$ cat config.mk
export PLATFORM = asap7
export DESIGN_NAME = fifo_write_arbiter
export DESIGN_NICKNAME = d
export VERILOG_FILES = /design/src/rtl/fifo_write_arbiter.sv
export SDC_FILE = /design/constraint.sdc
export NUM_CORES = 1
export LEC_CHECK = 0
export BUFFER_PORTS_ARGS = -buffer_cell BUFx4_ASAP7_75t_R
export CORE_UTILIZATION = 25
export CORNER = BC
export CTS_CLUSTER_SIZE = 24
export DETAILED_ROUTE_END_ITERATION = 10
export GPL_TIMING_DRIVEN = 0
export PLACE_DENSITY = 0.47
export SLEW_MARGIN = 10
export SYNTH_ARGS = -nofsm -noshare
export SYNTH_HDL_FRONTEND = slang
export SYNTH_SLANG_ARGS = --single-unit
$ cat constraint.sdc
# times in ps, capacitances in fF
create_clock -name i_CLK -period 175 [get_ports i_CLK]
set_input_delay 8.75 -clock i_CLK [delete_from_list [all_inputs] [get_ports i_CLK]]
set_output_delay 8.75 -clock i_CLK [all_outputs]
set_load 1 [all_outputs]
$ cat src/rtl/fifo_write_arbiter.sv
// fifo_write_arbiter: round-robin arbiter that shares one synchronous FIFO
// write port among N_REQ valid/ready/last producers. It grants one producer
// for a burst of at most MAX_BURST beats, pauses while the FIFO reports
// almost-full, and registers the write strobe and data into the FIFO.
//
// state    | meaning
// ---------+-----------------------------------------------------------
// ST_IDLE  | no grant; pick the next valid requester starting at ptr_q
// ST_BURST | requester gid_q owns the write port until last/cap/stall

module fifo_write_arbiter #(
   parameter int WIDTH     = 8,
   parameter int N_REQ     = 4,
   parameter int MAX_BURST = 4,
   parameter int ID_W      = $clog2(N_REQ)
) (
   input  logic                   i_CLK,
   input  logic                   i_RESET,
   input  logic [N_REQ-1:0]       i_VALID,
   input  logic [N_REQ-1:0]       i_LAST,
   input  logic [N_REQ*WIDTH-1:0] i_DATA,
   output logic [N_REQ-1:0]       o_READY,
   input  logic                   i_FIFO_ALMOST_FULL,
   input  logic                   i_FIFO_FULL,
   output logic                   o_FIFO_WR_EN,
   output logic [WIDTH-1:0]       o_FIFO_WR_DATA,
   output logic [N_REQ-1:0]       o_GRANT,
   output logic [ID_W-1:0]        o_GRANT_ID,
   output logic                   o_BUSY,
   output logic                   o_DROP
);

   typedef enum logic {ST_IDLE, ST_BURST} state_t;

   state_t            state_q, state_d;
   logic [ID_W-1:0]   ptr_q, ptr_d;
   logic [ID_W-1:0]   gid_q, gid_d;
   logic [7:0]        bcnt_q, bcnt_d;
   logic [N_REQ-1:0]  grant_q, grant_d;
   logic              wr_en_q;
   logic [WIDTH-1:0]  wr_data_q;
   logic              drop_q;

   logic              sel_found;
   logic [ID_W-1:0]   sel_id;
   logic [ID_W-1:0]   rr_idx;
   logic [ID_W-1:0]   next_id;
   logic              g_valid;
   logic              g_last;
   logic              accept;
   logic              cap_hit;

   assign g_valid = i_VALID[gid_q];
   assign g_last  = i_LAST[gid_q];
   assign accept  = (state_q == ST_BURST) && g_valid && !i_FIFO_ALMOST_FULL;
   assign cap_hit = (bcnt_q + 8'd1) == 8'(MAX_BURST);
   assign next_id = (gid_q == ID_W'(N_REQ - 1)) ? '0 : gid_q + 1'b1;

   // Round-robin search: first valid requester at or after ptr_q, wrapping.
   always_comb begin
      sel_found = 1'b0;
      sel_id    = ptr_q;
      rr_idx    = ptr_q;
      for (int i = 0; i < N_REQ; i++) begin
         rr_idx = ID_W'((int'(ptr_q) + i) % N_REQ);
         if (!sel_found && i_VALID[rr_idx]) begin
            sel_found = 1'b1;
            sel_id    = rr_idx;
         end
      end
   end

   // State register and arbitration bookkeeping.
   always_ff @(posedge i_CLK) begin
      if (i_RESET) begin
         state_q <= ST_IDLE;
         ptr_q   <= '0;
         gid_q   <= '0;
         bcnt_q  <= '0;
         grant_q <= '0;
      end else begin
         state_q <= state_d;
         ptr_q   <= ptr_d;
         gid_q   <= gid_d;
         bcnt_q  <= bcnt_d;
         grant_q <= grant_d;
      end
   end

   // Next-state logic; almost-full suppresses both new grants and the stall exit.
   always_comb begin
      state_d = state_q;
      ptr_d   = ptr_q;
      gid_d   = gid_q;
      bcnt_d  = bcnt_q;
      grant_d = grant_q;
      case (state_q)
         ST_IDLE: begin
            if (sel_found && !i_FIFO_ALMOST_FULL) begin
               state_d = ST_BURST;
               gid_d   = sel_id;
               bcnt_d  = '0;
               grant_d = N_REQ'(1) << sel_id;
            end
         end
         ST_BURST: begin
            if (accept) begin
               bcnt_d = bcnt_q + 8'd1;
               if (g_last || cap_hit) begin
                  state_d = ST_IDLE;
                  ptr_d   = next_id;
                  grant_d = '0;
               end
            end else if (!g_valid && !i_FIFO_ALMOST_FULL) begin
               state_d = ST_IDLE;
               ptr_d   = next_id;
               grant_d = '0;
            end
         end
         default: state_d = ST_IDLE;
      endcase
   end

   // Ready goes only to the granted requester, and only when the FIFO has room.
   always_comb begin
      o_READY = '0;
      if (state_q == ST_BURST && g_valid && !i_FIFO_ALMOST_FULL) begin
         o_READY[gid_q] = 1'b1;
      end
   end

   // Registered write path; reset squashes any in-flight write.
   always_ff @(posedge i_CLK) begin
      if (i_RESET) begin
         wr_en_q   <= 1'b0;
         wr_data_q <= '0;
         drop_q    <= 1'b0;
      end else begin
         wr_en_q <= accept;
         if (accept) begin
            wr_data_q <= i_DATA[gid_q*WIDTH +: WIDTH];
         end
         drop_q <= i_FIFO_FULL && wr_en_q;
      end
   end

   assign o_FIFO_WR_EN   = wr_en_q;
   assign o_FIFO_WR_DATA = wr_data_q;
   assign o_GRANT        = grant_q;
   assign o_GRANT_ID     = gid_q;
   assign o_BUSY         = (state_q == ST_BURST);
   assign o_DROP         = drop_q;

endmodule

==> flow_summary.yaml, run 1 <==
setup_path:
  criticalPathCategory: "flip-flop to flip-flop"
  arrival_ps: 242
  ff2ff_path_depth: 10
  path_max_fanout: 7
  r2r_setup_slack_ps: -33
  reg2reg_to: "ptr_q[1]"
  cp-end-kind: "flip-flop"
  cp-start-kind: "flip-flop"
  r2r-start: "o_GRANT_ID[1]"
  critPathRequiredTime_ps: 209
cts:
  cts_buffers: 3
  clkTransAtPathRegs_ps: 36
  cts_tree: "done"
  root_buffer: "BUFx2"
  clkLatencyLatePin_ps: 39
  clock-sinks: 27
  clk_path_buf_depth: 2
  htreeDepth: 1
sta:
  relSlewSlack_pct: 84.9
  fin_hold_ws_ps: 2.27
  fmax_mhz: 4800
  fin_skew_ps: 3.47
  worst_pin_slew_ps: 48.4
  drv_slew: 0
  hold_violations: 0
  setup_viol: 27
  grt_setup_unrepaired: "true"
  setup_ws_ps: -33.2
  fin_crit_ps: 208
  fin_crit_sh_pct: 119
synth:
  netlist_area_um2: 28.4
  seq_area_frac_synth_pct: 27.7
  yosys_warnings: 1
  synthDistinctLibCells: 34
  synth_fp_nets: 289
  synth-seq-cells: 27
  postSynthAreaPerCell_um2: 0.116
  ys.flop_type: "DFFHQNx1"
  synth_cells: 245
  async_flop_share_pct: 0
drt:
  drc: 0
  viasPerCell: 6.04
  drt_first_pass_iters: 4
  drt-m2-wl_um: 294
  via_count: 2518
  drt_wl_total_um: 735
  route.m3.wl_um: 344
  avgRoutedWirePerCell_um: 1.76
  drt_iter0_drc: 45
  dr_wl_m4_um: 61
  postRouteAntennaNets: 0
hold_path:
  hold_path_class: "primary input to flip-flop"
  hold_end: "o_GRANT_ID[1]"
  holdPathStages: 3
  min_from: "i_VALID[1]"
floorplanning:
  dieHeight_um: 12.7
  core.rowCount: 39
  ioPinCount: 65
  coreArea_um2: 111
  die_w_um: 12.7
  start_util_pct: 25.5
  die_area_um2: 160
run:
  cap_violations: 0
global_route:
  grt.total_usage_pct: 5.62
  grt_start_max_net_pins: 15
  grt_pass1_wl_mm: 1.17
  grt_pass1_vias: 2409
  grt_overflow: 0
finish:
  multi_input_area_um2: 16.9
  syn2layout_area_growth_pct: 46.8
  seqCellArea_um2: 7.89
  drive_above_1_share_pct: 54.0
  fill_cells: 598
  nets: 384
  antenna-diode-count: 0
  stdcell_count: 417
power_and_ir_drop:
  p_per_area_mw_per_mm2: 15000
  post-layout-total-power_mw: 0.623
  vdd_ir_drop_max_mv: 3.46
  p_leak_nw: 28.8
place:
  placed_cells: 384
  hpwl_um: 552
  place_congestion: 0.532
  port_buffers: 61
run_status:
  violations: "negative setup slack"
  status: "complete, but fails checks"
==> synthesized netlist by cell type, drive strengths merged, types with 2 or more instances <==
library cell,number,area [um^2]
AO211,2,0.467
AOI21,3,0.350
AND2,7,0.671
OR4,2,0.219
AO21,12,1.05
OA22,3,0.437
OAI21,10,1.17
OA31,2,0.437
NAND2,22,1.92
INV,52,2.27
AND3,9,0.787
OA21,4,0.408
DFFHQN,27,7.87
AO221,3,0.437
AND5,5,0.583
OA211,36,4.20
NOR2,9,0.787
NOR3,3,0.612
OAI22,2,0.292
AO32,2,0.262
BUF,18,1.62
OR3,4,0.350
OR2,3,0.262
==> area by class of cell <==
type	instances	area share, %
Sequential cell	27	18.9
Inverter	52	5.64
Tap cell	78	5.46
Timing Repair Buffer	90	23.0
Clock buffer	4	0.700
Buffer	18	5.67
Multi-Input combinational cell	148	40.6
==> cell families after synthesis <==
group                  Yosys count  synth area share (%)
AND/OR/NAND/NOR                 66                  23.2
flip-flops                      27                  27.7
XOR/XNOR                         1                 0.565
AO/OA/AOI/OAI                   81                  34.7
buffers and inverters           70                  13.7
==> report_power, final <==
group          switching (mW)  leakage, nW  internal, mW
registers             0.00572         4.47         0.247
logic                   0.111         24.1         0.153
clock network          0.0751        0.174        0.0309
==> cell usage in the layout (no fill, tap or decap), types with 3 or more instances in the layout <==
master / Yosys / routed
BUFx4f: 2 / 6
INVx1: 52 / 49
BUFx2: 9 / 15
OAI21x1: 10 / 10
BUFx12f: 0 / 6
OA21x2: 4 / 4
BUFx4: 0 / 57
AO21x1: 12 / 12
AND2x4: 1 / 3
NAND2x1: 22 / 22
OA22x2: 3 / 3
BUFx6f: 2 / 10
NOR2x1: 9 / 9
OA211x2: 36 / 36
BUFx3: 5 / 18
OR2x2: 3 / 3
AND3x1: 9 / 9
DFFHQNx1: 27 / 26
OR3x1: 4 / 4
AND2x2: 6 / 4
AOI21x1: 3 / 3
AND5x1: 5 / 4
==> per-layer routing <==
layer | share of wire, % | GRT usage (%) | vias to the layer above
M7 | 0 | 0 | -
M6 | 0 | 0 | 0
M5 | 4.8 | 2.23 | 0
M4 | 8.3 | 2.33 | 38
M3 | 47 | 10.8 | 141
M2 | 40 | 12.3 | 1309
M1 | - | - | 1030
==> repair_timing <==
item,4_1_cts,5_1_grt
pin swaps,12,7
hold buffers,5,0
setup buffers,11,13
cloned,2,0
endpoints found under the hold margin,6,0
resized for setup,28,15
setup endpoints to repair,30,29
==> per-stage QoR <==
stage	worst slack, ps	instance area (um^2)	utilization [%]	TNS (ps)
final	-33.2	41.6	37.4	-665
after global routing	-40.8	41.6	37.4	-848
after CTS	-33.3	40.0	35.9	-496
after detailed placement	-30.7	37.0	33.2	-621
after global placement	-31.5	37.0	33.2	-628
after floorplan	-4.03	28.5	-	-46.8
==> state kept, by name, indices dropped and copies added (netlist names) <==
register / flops
o_GRANT: 4
bcnt_q: 8
o_DROP: 1
o_FIFO_WR_DATA: 8
o_GRANT_ID: 2
o_BUSY: 1
o_FIFO_WR_EN: 1
ptr_q: 2
==> worst max-delay path by stage <==
stage | to | cells past startpoint | from
after CTS | o_READY[3] | 7 | o_GRANT_ID[1]
after floorplan | o_FIFO_WR_DATA[1] | 6 | o_GRANT_ID[0]
final | ptr_q[1] | 10 | o_GRANT_ID[1]
after global routing | ptr_q[1] | 10 | o_GRANT_ID[1]
after detailed placement | o_READY[3] | 6 | o_GRANT_ID[0]
after global placement | o_READY[2] | 6 | o_GRANT_ID[0]
==> critical path: stages, from the launching register on <==
cell	delay (ps)
DFFHQNx1	44
BUFx6f	16
NAND2x1	6
OA211x2	30
NOR3x2	12
BUFx3	15
BUFx6f	12
BUFx12f	14
BUFx6f	13
AO211x2	19
OA211x2	19
No activity file was read; power rests on OpenSTA's default activity.
==> run 2: changes to the inputs <==
- ABC_AREA: default -> 1
==> run 2 against run 1 <==
Net effect:
- clock skew down 1.2 ps
- cell area rose by 9.3%
- worst setup slack lost 24 ps
- the flow still finishes with violations (negative setup slack)
- cell count grew 7.0%
- clock power grew 15%
- area after synthesis up 8.8%
- utilization grew 0.71 points
- power up 29%
- sequential power grew 5%
- largest power group unchanged
- flip-flop and latch count is the same
- combinational power is 56% higher
==> flow_summary.yaml, run 2 <==
synth:
  synthTopCellsByCount: "NAND2x1 (32), INVx1 (31), DFFHQNx1 (27), NOR2x1 (27), AOI21x1 (22)"
  yosysTopAreaCell: "DFFHQNx1"
  synth_compound_area_share_pct: 31.6
  synthDistinctLibCells: 30
  synth-seq-cells: 27
  synth_fp_nets: 301
  async_flop_share_pct: 0
  yosys.area_share.adder_pct: 0
  synth_area_leaders: "DFFHQNx1 (26%), NAND2x1 (9.1%), AOI21x1 (8.3%)"
  postSynthAreaPerCell_um2: 0.120
  ys.flop_type: "DFFHQNx1"
  yosys_warnings: 1
  synth_comb_area_leader: "simple AND/OR/NAND/NOR gates"
  netlist_area_um2: 30.9
  synth_most_common_cell: "NAND2x1"
  synth_top_area_share_pct: 25.5
  synth-simple-area-share_pct: 32.5
  seq_area_frac_synth_pct: 25.5
  synthXorXnorAreaFrac_pct: 1.13
  synth_cells: 257
cts:
  cts_tree: "done"
  clkLatencyLatePin_ps: 41
  root_buffer: "BUFx4"
  htreeDepth: 1
  cts_buffers: 3
  clock-sinks: 27
  clkTransAtPathRegs_ps: 22
  clk_path_buf_depth: 2
hold_path:
  hold_end: "bcnt_q[7]"
  min_from: "i_RESET"
  holdPathStages: 3
  hold_path_class: "primary input to flip-flop"
drt:
  viasPerCell: 5.52
  drt_iter0_drc: 28
  drt_first_pass_iters: 4
  avgRoutedWirePerCell_um: 1.56
  drt_wl_total_um: 695
  postRouteAntennaNets: 0
  drc: 0
  via_count: 2460
finish:
  antenna-diode-count: 0
  layout_commonest_cell: "BUFx4"
  stdcell_count: 446
  drive_above_1_share_pct: 53.6
  nets: 411
  layout_common_cells: "BUFx4 (63), BUFx3 (37), INVx1 (29), NAND2x1 (26), DFFHQNx1 (23)"
  syn2layout_area_growth_pct: 47.5
setup_path:
  reg2reg_to: "bcnt_q[5]"
  criticalPathCategory: "flip-flop to flip-flop"
  r2r-start: "ptr_q[0]"
  r2r_setup_slack_ps: -57
  arrival_ps: 268
  path_max_fanout: 8
  ff2ff_path_depth: 10
  critPathRequiredTime_ps: 210
  cp-start-kind: "flip-flop"
  cp-end-kind: "flip-flop"
sta:
  fin_skew_ps: 2.26
  worst_pin_slew_ps: 54.3
  setup_viol: 29
  fmax_mhz: 4310
  setup_ws_ps: -57.2
  fin_crit_ps: 232
  grt_setup_unrepaired: "true"
  relSlewSlack_pct: 83.0
  fin_crit_sh_pct: 133
  hold_violations: 0
  drv_slew: 0
global_route:
  grt_pass1_vias: 2430
  grt_start_max_net_pins: 15
  grt_pass1_wl_mm: 1.15
  grt.total_usage_pct: 5.03
  grt_overflow: 0
floorplanning:
  ioPinCount: 65
  coreArea_um2: 120
  dieHeight_um: 13.1
  start_util_pct: 25.8
  core.rowCount: 40
  die_w_um: 13.1
  die_area_um2: 172
run_status:
  violations: "negative setup slack"
  status: "complete, but fails checks"
place:
  port_buffers: 64
  place_congestion: 0.530
  placed_cells: 401
  hpwl_um: 548
power_and_ir_drop:
  p_per_area_mw_per_mm2: 17600
  vdd_ir_drop_max_mv: 4.28
  post-layout-total-power_mw: 0.801
  p_leak_nw: 31.3
run:
  cap_violations: 0
-- run 2: layer usage --
layer  global-route usage, %  vias to the layer above  wire length [um]
M7                         0                        -                 0
M6                         0                        0                 0
M5                      1.96                        0                32
M4                      2.06                       28                53
M3                      9.14                       91               305
M2                      11.5                     1276               302
M1                         -                     1065                 -
-- run 2: through the flow --
step                utilization, %  setup WS, ps  hold WS, ps  TNS [ps]  instance area (um^2)
floorplan                        -         -60.9         9.30      -991                  31.1
global placement              33.4         -76.0         27.1     -1482                  39.9
detailed placement            33.4         -76.7         27.2     -1491                  39.9
CTS                           36.9         -58.3         2.33     -1197                  44.1
global route                  38.1         -67.1         3.87     -1370                  45.5
finish                        38.1         -57.2         2.44     -1136                  45.5
-- run 2: worst max-delay path, stage by stage (launching register included) --
cell,delay (ps)
DFFHQNx2,57
BUFx12f,21
XNOR2x1,22
AND2x2,20
AOI21x1,15
AOI21x1,20
NAND2x2,16
NAND2x2,12
BUFx3,16
NOR2x1,6
OA21x2,16
-- run 2: report_power, final --
group	internal (mW)	switching (mW)	total, mW
Clock	0.0490	0.0733	0.122
Sequential	0.255	0.0101	0.265
Combinational	0.204	0.209	0.413
-- run 2: final cells by class --
class	instances	area, um^2
Multi-Input combinational cell	182	21.3
Clock buffer	4	0.379
Inverter	37	1.84
Timing Repair Buffer	105	10.4
Tap cell	80	2.33
Fill cell	620	74.0
Buffer	11	1.28
Sequential cell	27	7.93
-- run 2: how the worst max path moves through the flow --
stage / start / endpoint / slack, ps / depth (start not counted)
floorplan: ptr_q[0] / bcnt_q[1] / -61 / 11
global placement: bcnt_q[0] / o_GRANT[1] / -76 / 11
detailed placement: bcnt_q[0] / o_GRANT[1] / -77 / 11
CTS: ptr_q[0] / bcnt_q[1] / -58 / 12
global route: ptr_q[0] / o_GRANT[0] / -67 / 13
finish: ptr_q[0] / bcnt_q[5] / -57 / 10
-- run 2: what timing repair did --
item | 4_1_cts | 5_1_grt
hold endpoints to repair | 1 | 0
setup endpoints to repair | 30 | 30
gates resized for setup | 34 | 8
gates cloned | 1 | 0
setup buffers | 26 | 12
hold buffers | 2 | 0
pin swaps | 19 | 13
-- run 2: logic make-up after synthesis --
kind of cell | count (synthesis)
AOI/OAI and AO/OA | 83
xor gates and xnor gates | 2
buffers and inverters | 48
DFF | 27
and+or+nand+nor | 97
==> run 3: changes to the inputs <==
- MAX_ROUTING_LAYER: default -> M5
==> run 3 against run 2 <==
Net effect:
- the run still ends with negative setup slack unresolved
- largest cell class unchanged
- register-to-register slack about the same
- combinational power about the same
- utilization unchanged
- power about the same
- critical endpoint unchanged
==> flow_summary.yaml, run 3 (synthesis results as in run 2) <==
run_status:
  status: "complete, but fails checks"
  violations: "negative setup slack"
finish:
  drive_above_1_share_pct: 53.6
  layout_common_cells: "BUFx4 (63), BUFx3 (37), INVx1 (29), NAND2x1 (26), DFFHQNx1 (23)"
  fin_util_pct: 38.1
  fill_cells: 620
  antenna-diode-count: 0
  layout_commonest_cell: "BUFx4"
  nets: 411
  syn2layout_area_growth_pct: 47.5
sta:
  drv_slew: 0
  relSlewSlack_pct: 83.0
  setup_ws_ps: -57.2
  fin_skew_ps: 2.26
  worst_pin_slew_ps: 54.5
  setup_tns_ps: -1138
  fin_hold_ws_ps: 2.28
  setup_viol: 29
  fin_crit_ps: 232
  hold_violations: 0
  fin_crit_sh_pct: 133
  fmax_mhz: 4310
  grt_setup_unrepaired: "true"
setup_path:
  critPathRequiredTime_ps: 210
  critPathSlowestCell: "DFFHQNx2"
  criticalPathCategory: "flip-flop to flip-flop"
  worstPathCellList: "BUFx12f > XNOR2x1 > AND2x2 > AOI21x1 > AOI21x1 > NAND2x2 > NAND2x2 > BUFx3 > NOR2x1 > OA21x2"
  cp-start-kind: "flip-flop"
  critPathTopFamily: "flip-flops"
  crit_start: "ptr_q[0]"
  critPathBufInv: 2
  max_stage_delay_ps: 57
  cp-end-kind: "flip-flop"
  ff2ff_path_depth: 10
  reg2reg_to: "bcnt_q[5]"
  arrival_ps: 268
  path_max_fanout: 8
  r2r_setup_slack_ps: -57
  r2r-start: "ptr_q[0]"
  crit_cells: 10
drt:
  drt_first_pass_iters: 4
  drt_wl_total_um: 693
  viasPerCell: 5.52
  postRouteAntennaNets: 0
  drc: 0
  avgRoutedWirePerCell_um: 1.55
  drt_iter0_drc: 28
  via_count: 2463
power_and_ir_drop:
  vdd_ir_drop_max_mv: 4.28
  p_leak_nw: 31.3
  switching_share_pct: 36.5
  internal-power_mw: 0.509
  p_per_area_mw_per_mm2: 17600
  pwr-share-comb_pct: 51.6
  p_switching_mw: 0.292
  p_seq_share_pct: 33.2
  post-layout-total-power_mw: 0.801
  p_clk_share_pct: 15.3
global_route:
  grt_overflow: 0
  grt_start_max_net_pins: 15
  grt.total_usage_pct: 6.53
  grt_pass1_vias: 2436
  grt_pass1_wl_mm: 1.15
hold_path:
  hold_end: "bcnt_q[7]"
  min_from: "i_RESET"
  hold_path_class: "primary input to flip-flop"
  holdPathStages: 3
cts:
  clkLatencyLatePin_ps: 41
  root_buffer: "BUFx4"
  clkTransAtPathRegs_ps: 22
  cts_buffers: 3
  clk_path_buf_depth: 2
  htreeDepth: 1
  clock-sinks: 27
  cts_tree: "done"
floorplanning:
  dieHeight_um: 13.1
  core.rowCount: 40
  coreArea_um2: 120
  start_util_pct: 25.8
  die_w_um: 13.1
  die_area_um2: 172
  ioPinCount: 65
run:
  cap_violations: 0
place:
  port_buffers: 64
  hpwl_um: 548
  place_congestion: 0.548
run 3: cell counts in the layout (fill, tap and decap cells not counted):
No cell type changed its count.
run 3: worst reg2reg max path, stage delays in order (launching register included):
cell and delay, ps:
DFFHQNx2 57, BUFx12f 22, XNOR2x1 24, AND2x2 21, AOI21x1 16, AOI21x1 20
NAND2x2 17, NAND2x2 13, BUFx3 16, NOR2x1 7, OA21x2 16
run 3: timing repair:
action                                  CTS  global route
endpoints found under the setup margin   30            30
hold buffers                              2             0
gates cloned                              1             0
resized for setup                        34             8
setup buffers                            26            12
pin swaps                                19            13
hold endpoints to repair                  1             0
run 3: how the worst max path moves through the flow:
stage	slack, ps	end
6_report	-57	bcnt_q[5]
5_1_grt	-67	o_GRANT[0]
4_1_cts	-58	bcnt_q[1]
3_5_place_dp	-77	o_GRANT[1]
3_3_place_gp	-76	bcnt_q[1]
2_1_floorplan	-61	bcnt_q[1]
run 3: metal layers:
metal  track usage [%]  routed length, um
M2                12.2                321
M3                9.14                304
M4                1.33                 33
M5                1.96                 33
M6                   -                  0
M7                   -                  0
run 3: power by group through the flow:
stage / sequential (mW) / clock, mW / combinational [mW]
floorplan: 0.273 / 0 / 0.264
global placement: 0.275 / 0 / 0.347
detailed placement: 0.275 / 0 / 0.347
CTS: 0.266 / 0.127 / 0.402
global route: 0.266 / 0.132 / 0.434
finish: 0.266 / 0.122 / 0.413
run 3: layout make-up:
class,count,area [um^2],area share [%]
Tap cell,80,2.33,5.12
Multi-Input combinational cell,182,21.3,46.8
Timing Repair Buffer,105,10.4,22.9
Clock buffer,4,0.379,0.833
Sequential cell,27,7.93,17.4
Inverter,37,1.84,4.04
Buffer,11,1.28,2.82
run 3: through the flow:
stage | cells | setup WS, ps | instance area [um^2]
final | 446 | -57.2 | 45.5
after global routing | 446 | -67.1 | 45.5
after CTS | 434 | -58.5 | 44.1
after detailed placement | 401 | -76.8 | 39.9
after global placement | 401 | -76.1 | 39.9
after floorplan | 257 | -60.9 | 31.1
